$ cat src/rtl/store_buffer.sv
// rtl/store_buffer.sv - posted-write store FIFO with load forwarding; STORE_BUF_COALESCE_EN merges same-word stores
module store_buffer #(
  parameter int DEPTH      = 4,
  parameter int ADDR_WIDTH = 12
) (
  input  logic                     clk,
  input  logic                     reset,
  input  logic                     st_valid,
  input  logic [31:0]              st_addr,
  input  logic [31:0]              st_data,
  output logic                     st_ready,
  input  logic [31:0]              ld_addr,
  output logic                     ld_hit,
  output logic [31:0]              ld_data,
  input  logic                     drain_stall,
  output logic                     dm_we,
  output logic [31:0]              dm_addr,
  output logic [31:0]              dm_wdata,
  output logic [$clog2(DEPTH):0]   count,
  output logic                     empty,
  output logic                     full
);

  localparam int PTR_W = $clog2(DEPTH);
  localparam int CNT_W = PTR_W + 1;

  logic [29:0]      entry_addr [DEPTH];
  logic [31:0]      entry_data [DEPTH];
  logic [PTR_W-1:0] head;
  logic [PTR_W-1:0] tail;
  logic             accept;
  logic             coalesce;
  logic             push;
  logic             pop;
  logic             unused_bits;

  assign empty    = (count == '0);
  assign full     = (count == CNT_W'(DEPTH));
  assign st_ready = !full;
  assign dm_we    = !empty && !drain_stall;
  assign dm_addr  = empty ? 32'h0 : {entry_addr[head], 2'b00};
  assign dm_wdata = empty ? 32'h0 : entry_data[head];

  assign accept = st_valid && st_ready;
  assign pop    = dm_we;

`ifdef STORE_BUF_COALESCE_EN
  logic [PTR_W-1:0] tail_prev;
  assign tail_prev = tail - PTR_W'(1);
  // Merging into an entry that leaves at this same edge would lose the new data.
  assign coalesce = accept && !empty
                 && (entry_addr[tail_prev][ADDR_WIDTH-3:0] == st_addr[ADDR_WIDTH-1:2])
                 && ((count >= CNT_W'(2)) || !dm_we);
`else
  assign coalesce = 1'b0;
`endif

  assign push = accept && !coalesce;

  assign unused_bits = ^{st_addr[1:0], ld_addr};

  // Walk oldest to youngest so the youngest match is the one left standing.
  always_comb begin
    ld_hit  = 1'b0;
    ld_data = 32'h0;
    for (int i = 0; i < DEPTH; i++) begin
      if ((CNT_W'(i) < count) &&
          (entry_addr[head + PTR_W'(i)][ADDR_WIDTH-3:0] == ld_addr[ADDR_WIDTH-1:2])) begin
        ld_hit  = 1'b1;
        ld_data = entry_data[head + PTR_W'(i)];
      end
    end
  end

  always_ff @(posedge clk or negedge reset) begin
    if (!reset) begin
      head  <= '0;
      tail  <= '0;
      count <= '0;
    end else begin
      if (push) tail <= tail + PTR_W'(1);
      if (pop)  head <= head + PTR_W'(1);
      case ({push, pop})
        2'b10:   count <= count + CNT_W'(1);
        2'b01:   count <= count - CNT_W'(1);
        default: count <= count;
      endcase
    end
  end

  // Entry payloads are qualified by the pointers, so they carry no reset.
  always_ff @(posedge clk) begin
    if (push) begin
      entry_addr[tail] <= st_addr[31:2];
      entry_data[tail] <= st_data;
    end
`ifdef STORE_BUF_COALESCE_EN
    if (coalesce) entry_data[tail_prev] <= st_data;
`endif
  end

endmodule

$ cat config.mk
export PLATFORM = ihp-sg13g2
export DESIGN_NAME = store_buffer
export DESIGN_NICKNAME = d
export VERILOG_FILES = /design/src/rtl/store_buffer.sv
export SDC_FILE = /design/constraint.sdc
export NUM_CORES = 1
export LEC_CHECK = 0
export BUFFER_PORTS_ARGS = -buffer_cell sg13g2_buf_4
export CAP_MARGIN = 10
export CORE_MARGIN = 22
export CORE_UTILIZATION = 31
export CTS_CLUSTER_DIAMETER = 60
export DETAILED_ROUTE_END_ITERATION = 8
export GPL_ROUTABILITY_DRIVEN = 0
export GPL_TIMING_DRIVEN = 1
export SYNTH_ARGS = -nofsm -noshare
export SYNTH_HDL_FRONTEND = slang
export SYNTH_SLANG_ARGS = --single-unit
$ cat constraint.sdc
create_clock -name clk -period 5.5 [get_ports clk]
set_input_delay 1.375 -clock clk [delete_from_list [all_inputs] [get_ports clk]]
set_output_delay 1.375 -clock clk [all_outputs]
set_load 0.05 [all_outputs]
## Word-level counts from Yosys, hierarchy flattened

Memory sizes are Yosys's and may differ from the RTL's.
Index checks and enable logic that the tools add are counted.

- Register bits: 7
- Memory bits (writable): 248
- Input port bits: 100
- Output and inout bits: 104
- Word-level logic and storage cells: 46
- Memories kept: 2

- Add/sub/neg operators: 6
- $lt $le $gt $ge: 4
- Equality and inequality tests: 7
- Mux-type cells: 13
- Reductions and logical operators: 11

Memory list:

| memory | words | bits a word | read ports | clocked after memory_dff | write ports | line | text |
|---|---|---|---|---|---|---|---|
| entry_data | 4 | 32 | 4 | 0 | 1 | 28 | `logic [31:0] entry_data [DEPTH];` |
| entry_addr | 4 | 30 | 4 | 0 | 1 | 27 | `logic [29:0] entry_addr [DEPTH];` |

Operator list:

| kind | count |
|---|---|
| two-way mux 32 bit | 6 |
| == test 10 bit | 4 |
| logical AND 1 bit | 6 |
| less-than comparator 1 x 3 -> 1 bit, first input constant | 2 |
| less-than comparator 2 x 3 -> 1 bit, first input constant | 2 |
| two-way mux 1 bit | 6 |
| case mux 3 bit (2 select lines) | 1 |
| adder 2 x 1 -> 2 bit, second input constant | 2 |
| adder 2 bit, second input constant | 2 |
| adder 3 x 1 -> 3 bit, second input constant | 1 |
| == test 3 bit, second input constant | 1 |
| logical NOT 1 bit | 3 |
| logical NOT 3 bit | 1 |
| subtractor 3 x 1 -> 3 bit, second input constant | 1 |
| == test 2 x 1 -> 1 bit, second input constant | 1 |
| == test 2 bit, second input constant | 1 |
| nonzero test 2 bit | 1 |

## Logic depth before layout (Yosys ltp)

Gate-level depths: netlist of run 1.
An unclocked memory read counts as a cell.

- Depth after elaboration: 7
- Gate-level depth with buffers: 15
- Mapped depth without buffers: 8

## Worst setup path before layout of run 1

No wires, ideal clock.

- Path kind: input -> output
- From: input port ld_addr[11]
- To: output port ld_data[10]
- Arrival time: 2999 ps
- Data required time: 4125 ps
- Slack: 1126 ps
- Stages: 12
- Path buffers: 5
- Cell sequence: buf_2 > inv_2 > xnor2_1 > or4_1 > a221oi_1 > buf_2 > and2_1 > buf_8 > nor3_1 > buf_4 > buf_2 > a221oi_1

- Word-level cells in the longest chain between the ends: 6
- Elaborated cells on any way between the ends: 12
- Those cells by class: 4 x eq/ne; 4 x mux; 4 x reduce/logical

RTL lines:

| element | line | text |
|---|---|---|
| start: declaration | 12 | `input logic [31:0] ld_addr,` |
| == test 10 bit | 68 | `(entry_addr[head + PTR_W'(i)][ADDR_WIDTH-3:0] == ld_addr[ADDR_WIDTH-1:2])) begin` |
| logical AND 1 bit | 67 | `if ((CNT_W'(i) < count) &&` |
| two-way mux 32 bit (3 in a row) | 67 |  |
| two-way mux 32 bit * | 67 |  |
| end: declaration | 14 | `output logic [31:0] ld_data,` |

Every way passes the cells marked *; elsewhere a longest branch is shown, timed or not.

## Worst setup path after layout of run 1

- From: input port ld_addr[2]
- To: output port ld_data[14]

The elaborated chain is that of the path after synthesis.

==> results of run 1 <==
## cells by family (layout without fill, tap and decap cells)
kind of cell              after synthesis  after routing  synth area share, %
AOI/OAI and AO/OA                     335            335                 13.0
xor gates and xnor gates               50             50                 2.52
buffers and inverters                 173            472                 6.63
DFF                                   255            255                 43.3
muxes                                 344            344                 23.5
other                                   2            250               0.0504
and+or+nand+nor                       369            369                 11.0
## per-layer routing
metal	track usage (%)	part of all wire (%)	vias up	wire, um
Metal5	0	0	-	0
Metal4	0.125	2.9	0	1940
Metal3	12.3	47	359	31900
Metal2	17.0	50	5849	33900
Metal1	-	-	6609	-
## per-stage QoR
| step | area (um^2) | std cells | hold slack [ns] | setup slack [ns] |
|---|---|---|---|---|
| after global placement | 32800 | 1989 | 0.300 | 0.467 |
| after detailed placement | 32800 | 1989 | 0.305 | 0.462 |
| final | 36000 | 2075 | 0.312 | 0.488 |
| after CTS | 36000 | 2075 | 0.309 | 0.449 |
| after global routing | 36000 | 2075 | 0.325 | 0.260 |
| after floorplan | 30600 | 1776 | 0.299 | 1.13 |
## where the power goes
| part | switching [mW] | internal, mW |
|---|---|---|
| Sequential | 0.433 | 3.81 |
| Clock | 0.727 | 1.79 |
| Combinational | 3.00 | 2.47 |
| Total | 4.16 | 8.08 |
## flip-flops by register name, indices dropped and copies added, names as in the netlist
register / count
entry_data: 128
entry_addr: 120
count: 3
head: 2
tail: 2
## synth_stat cells, types with 18 or more instances
| master | count | area (um^2) |
|---|---|---|
| and2_1 | 21 | 191 |
| buf_2 | 54 | 490 |
| mux2_1 | 313 | 5680 |
| dfrbpq_1 | 255 | 12500 |
| o21ai_1 | 42 | 381 |
| a21oi_1 | 161 | 1460 |
| buf_1 | 72 | 523 |
| xnor2_1 | 36 | 523 |
| nor2b_1 | 159 | 1440 |
| nor2_1 | 133 | 965 |
| a221oi_1 | 130 | 1890 |
| mux4_1 | 26 | 991 |
| buf_8 | 18 | 425 |
## layout make-up
| type | count | area share, % |
|---|---|---|
| Clock inverter | 16 | 0.322 |
| Inverter | 8 | 0.131 |
| Sequential cell | 255 | 34.7 |
| Tie cell | 250 | 5.04 |
| Multi-Input combinational cell | 1098 | 40.0 |
| Timing Repair Buffer | 378 | 11.3 |
| Clock buffer | 70 | 8.51 |
## cell usage in the layout (no fill, tap or decap), drive strengths merged, types with 21 or more instances in the layout
| cell type | n |
|---|---|
| a21oi | 161 |
| and2 | 21 |
| buf | 448 |
| xnor2 | 36 |
| a221oi | 130 |
| inv | 24 |
| nor2b | 159 |
| o21ai | 42 |
| mux4 | 26 |
| nor2 | 133 |
| tiehi | 248 |
| dfrbpq | 255 |
| mux2 | 318 |
## final timing paths
kind	start	endpoint	slack, ns
max	ld_addr[2]	ld_data[14]	0.49
min	tail[0]$_DFFE_PN0P_	tail[0]$_DFFE_PN0P_	0.31
max reg2reg	count[0]$_DFFE_PN0P_	entry_data[1][3]$_DFFE_PP_	2.62
min reg2reg	tail[0]$_DFFE_PN0P_	tail[0]$_DFFE_PN0P_	0.31
max in group asynchronous	reset	head[0]$_DFFE_PN0P_	4.16
min in group asynchronous	reset	head[1]$_DFFE_PN0P_	1.32
==> summary.txt, run 1 <==
Outcome
  • Outcome: completed

Clock network
  • Post-cts repair resize count: 0
  • Number of levels in the clock H-tree: 3
  • Clk Tree Root Cell: buf_16
  • Clock net sink count: 255
  • Clock transition at the register clock pins on the worst setup and hold paths after CTS: 0.02 ns
  • CTS tree: done
  • CTS Hold Bufs: 0
  • Worst-skew pair later-pin latency: 0.29 ns
  • Number of buffers inserted to repair setup after CTS: 0
  • Clock tree buffer depth: 3
  • TritonCTS Buffers: 55

Timing
  • Setup Skew: just over 0.01 ns
  • Count of endpoints failing hold in the final timing report: 0
  • Unrepaired setup endpoints after global routing: false
  • Clock period minus final worst setup slack: roughly 5 ns
  • Final worst-path cycle share: 91.1%
  • Fmax: 200 MHz
  • Final slew viol count: 0
  • Sum of negative setup slack: 0 ns
  • Pins over their fanout limit: 0
  • Total setup violations reported at the end of the flow: 0
  • Max-slew headroom: 62.2%
  • Actual transition at the worst max-transition pin: 0.948 ns

Global route
  • Pin count of the biggest net entering global routing: 9
  • Antenna violations before repair: 0
  • Total global routing track utilization: 7.25%
  • Total gr overflow: 0
  • Via count of the first global-routing pass: 13,700
  • Wire length of the first global-routing pass: 102 mm

Drt
  • Antenna Violating Nets Remaining: 0
  • Total Routed Length: 67.8 mm
  • Via count normalized by instance count: between 6 and 7
  • Total vias in the final route: 12,800
  • Violation count after the first detailed-routing iteration: between 700 and 800
  • DRC errors left: 0
  • Routed wire per std cell: 32.7 um
  • Number of iterations in the first detailed-routing pass: 4

Layout
  • Number of fill cells in the layout: 5,618
  • Area growth from synthesis to final layout: 25.0%
  • Multi-input logic area: around 14,000 um^2
  • Post-layout utilization of the core: 39.1%
  • Number of diodes added for antenna fixing: 0
  • Nets: 2,146
  • Reg area: 12,500 um^2
  • Share of layout cells above drive strength 1: 13.3%

Critical path
  • Combined buffer and inverter count along the critical path: 4
  • Arrival @ worst endpoint: 3.64 ns
  • Family with the most delay on the worst path: compound AO/OA/AOI/OAI gates
  • Startpoint Class: primary input
  • Crit Path Category: in -> out
  • CP max stage cell: a221oi_1
  • Ordered cell list for the critical path: buf_4, xnor2_1, and4_1, nand4_1, a221oi_1, buf_4, buf_1, a221oi_1, nor2_1, a221oi_1, buf_4
  • Highest cell delay on the worst timing path: 0.71 ns
  • CP required: just over 4 ns
  • Critical-path maximum fanout: 7
  • Reg2reg path depth: 10
  • Critical path depth in cells: 11
  • Capturing element type of the critical path: primary output

Synthesis
  • Yosys warning count: 1
  • Cell area after technology mapping: 28,800 um^2
  • Post-synthesis instance total: 1,528
  • Number of distinct library cells after synthesis: 35
  • #FFs+latches synth: 255
  • Mapped Avg Cell Area: 18.9 um^2
  • Dominant synthesized flop cell: dfrbpq_1
  • Sequential element share of the synthesized area: 43.3%

Die
  • FP Rows: 80
  • Die footprint: 122,000 um^2
  • I/O pin count: 204
  • Tap cell count: 0
  • Starting utilization of the core area: 31.3%
  • Floorplan core area: 92,200 um^2
  • Die Span X: 349 um
  • Die height: 349 um

Pwr
  • Peak VDD IR: between 6 and 7 mV
  • Power Total: 12.2 mW
  • Cell leakage power: 3770 nW
  • P per Cell Area: approximately 340 nW/um^2

Placement
  • Detailed-placement wirelength estimate: 53.5 mm
  • Port buffer count: 177

Worst hold path
  • Type of the most critical hold path: reg -> reg
  • Worst hold path cell count: 1

Flow run
  • Max-cap violation count: 0
(Power assumes the default switching activity.)
==> run 2: changes to the inputs <==
--- a/config.mk
+++ b/config.mk
@@ -7,12 +7,12 @@
 export LEC_CHECK = 0
 export BUFFER_PORTS_ARGS = -buffer_cell sg13g2_buf_4
 export CAP_MARGIN = 10
-export CORE_MARGIN = 22
-export CORE_UTILIZATION = 31
+export CORE_UTILIZATION = 60
 export CTS_CLUSTER_DIAMETER = 60
 export DETAILED_ROUTE_END_ITERATION = 8
 export GPL_ROUTABILITY_DRIVEN = 0
 export GPL_TIMING_DRIVEN = 1
+export PLACE_DENSITY = 0.83
 export SYNTH_ARGS = -nofsm -noshare
 export SYNTH_HDL_FRONTEND = slang
 export SYNTH_SLANG_ARGS = --single-unit
==> run 2 against run 1 <==
Setup slack improved by 0.056 ns. Cell count fell by 0.96%. Non-clock buffer count fell by 1. Flip-flop and latch count did not move. Utilization rose by 36 points. Die area fell by 47%. Wire length fell by 11%. Clock power fell by 18%.
==> summary.txt, run 2 (synthesized netlist as in run 1, its figures left out) <==
Critical path
  • Arrival @ worst endpoint: 3.58 ns (-0.06 ns)
  • CP dominant cell by count: a221oi_1
  • CP required: 4.12 ns (about the same)
  • Startpoint Class: primary input
  • Crit Path Category: in -> out
  • Critical-path maximum fanout: 8 (+1)
  • Capturing element type of the critical path: primary output
  • Highest cell delay on the worst timing path: 0.66 ns (-0.05 ns)
  • Family with the most delay on the worst path: compound AO/OA/AOI/OAI gates
  • Combined buffer and inverter count along the critical path: 4 (unchanged)
  • CP max stage cell: a221oi_1
  • Ordered cell list for the critical path: buf_4, xnor2_1, and4_1, nand4_1, a221oi_1, buf_2, buf_1, a221oi_1, nor2_1, a221oi_1, buf_4

Clock network
  • TritonCTS Buffers: 49 (-11%)
  • Clock transition at the register clock pins on the worst setup and hold paths after CTS: 0.03 ns (about the same)
  • Clk Tree Root Cell: buf_8
  • Clock tree buffer depth: 3 (unchanged)
  • CTS tree: done
  • Number of levels in the clock H-tree: 3 (unchanged)
  • Worst-skew pair later-pin latency: 0.31 ns (+0.02 ns)
  • CTS Hold Bufs: 0 (unchanged)
  • Post-cts repair resize count: 0 (unchanged)
  • Number of buffers inserted to repair setup after CTS: 0 (unchanged)
  • Clock net sink count: 255 (unchanged)

Pwr
  • Peak VDD IR: 3.93 mV (-42%)
  • Cell leakage power: 1030 nW (-73%)
  • P per Cell Area: 332 nW/um^2 (-2.3%)

Worst hold path
  • Type of the most critical hold path: reg -> reg

Die
  • Die footprint: 64,600 um^2 (-47%)
  • Floorplan core area: 47,200 um^2 (-49%)
  • FP Rows: 57 (-29%)
  • Die height: 254 um (-27%)
  • Tap cell count: 0 (unchanged)
  • Die Span X: 254 um (-27%)
  • I/O pin count: 204 (unchanged)
  • Starting utilization of the core area: 61.1% (+30 points)

Layout
  • Max reg flops: 128 (unchanged)
  • Number of fill cells in the layout: 1,937 (-66%)
  • Nets: 2,139 (-0.33%)
  • Commonest cells after routing, fill and taps aside: 313 x mux2_1, 255 x dfrbpq_1, 248 x tiehi
  • Share of layout cells above drive strength 1: 12.5% (-0.75 points)
  • Reg area: 12,500 um^2 (unchanged)
  • Post-Layout Cell Count: 2,055 (-0.96%)
  • Area growth from synthesis to final layout: 22.5%
  • Multi-input logic area: 14,400 um^2 (unchanged)
  • Most flop-heavy register: entry_data
  • Largest registers: entry_data (128), entry_addr (120), count (3)
  • Number of diodes added for antenna fixing: 0 (unchanged)
  • Most common cell after layout, fill and taps aside: mux2_1

Drt
  • Number of iterations in the first detailed-routing pass: 4 (unchanged)
  • Total vias in the final route: 12,900 (+0.53%)
  • Antenna Violating Nets Remaining: 0 (unchanged)
  • Total Routed Length: 60.4 mm (-11%)
  • Via count normalized by instance count: 6.27 (+1.5%)
  • Violation count after the first detailed-routing iteration: 837 (+14%)
  • DRC errors left: 0 (unchanged)
  • Routed wire per std cell: 29.4 um (-10%)

Global route
  • Pin count of the biggest net entering global routing: 9 (unchanged)
  • Via count of the first global-routing pass: 13,200 (-3.6%)
  • Total gr overflow: 0 (unchanged)
  • Total global routing track utilization: 12.2% (+5.0 points)
  • Wire length of the first global-routing pass: 94.1 mm (-7.8%)
  • Antenna violations before repair: 0 (unchanged)

Placement
  • Pre-CTS setup slack: 0.587 ns (+0.124 ns)
  • Post-placement cell count: 1,988 (-0.050%)
  • Port buffer count: 177 (unchanged)
  • Detailed-placement wirelength estimate: 47.0 mm (-12%)

Timing
  • Slack of the critical path: 0.544 ns (+0.0561 ns)
  • Pins over their fanout limit: 0 (unchanged)
  • Actual transition at the worst max-transition pin: 0.756 ns (-0.193 ns)
  • Total setup violations reported at the end of the flow: 0 (unchanged)
  • Final worst-path cycle share: 90.1% (-1.0 points)
  • Count of endpoints failing hold in the final timing report: 0 (unchanged)
  • Final slew viol count: 0 (unchanged)
  • Max-slew headroom: 69.9% (+7.7 points)
  • Setup Skew: 0.00961 ns (-0.000646 ns)
  • Fmax: 202 MHz (+1.1%)
  • Clock period minus final worst setup slack: 4.96 ns (-0.0561 ns)
  • Sum of negative setup slack: 0 ns (unchanged)
  • Unrepaired setup endpoints after global routing: false

Flow run
  • Max-cap violation count: 0 (unchanged)

Outcome
  • Outcome: completed
-- run 2: layout make-up --
class	instances	share of cell area, %
Timing Repair Buffer	377	11.4
Tie cell	250	5.14
Sequential cell	255	35.4
Multi-Input combinational cell	1098	40.8
Clock buffer	59	6.96
Clock inverter	8	0.144
Inverter	8	0.134
-- run 2: path summary, 6_finish.rpt --
| path | from | cells after the start | to | slack [ns] |
|---|---|---|---|---|
| max | ld_addr[6] | 11 | ld_data[4] | 0.54 |
| min reg2reg | entry_addr[2][24]$_DFFE_PP_ | 1 | entry_addr[2][24]$_DFFE_PP_ | 0.32 |
| min | entry_addr[2][24]$_DFFE_PP_ | 1 | entry_addr[2][24]$_DFFE_PP_ | 0.32 |
| max reg2reg | count[1]$_DFFE_PN0P_ | 10 | entry_data[2][10]$_DFFE_PP_ | 2.67 |
| min in group asynchronous | reset | 1 | count[0]$_DFFE_PN0P_ | 1.29 |
| max in group asynchronous | reset | 1 | tail[0]$_DFFE_PN0P_ | 4.19 |
-- run 2: power breakdown --
part	switching [mW]	internal, mW	total [mW]
combinational	2.93	2.47	5.41
clock	0.638	1.43	2.07
sequential	0.443	3.81	4.25
total	4.01	7.71	11.7
-- run 2: per-stage QoR --
step           util, %  hold WS [ns]  total power, mW  area [um^2]
6_report          74.9         0.316             11.7        35300
5_1_grt           74.9         0.325             12.3        35300
4_1_cts           74.9         0.318             11.7        35300
3_5_place_dp      69.5         0.310             9.63        32800
3_3_place_gp      69.5         0.300             9.47        32800
2_1_floorplan        -         0.299             8.10        30600
-- run 2: layer usage --
| layer | wire [um] | vias to the layer above | track usage [%] |
|---|---|---|---|
| Metal1 | - | 6581 | - |
| Metal2 | 31400 | 5874 | 30.7 |
| Metal3 | 26400 | 426 | 19.0 |
| Metal4 | 2550 | 4 | 0.395 |
| Metal5 | 11 | - | 0 |
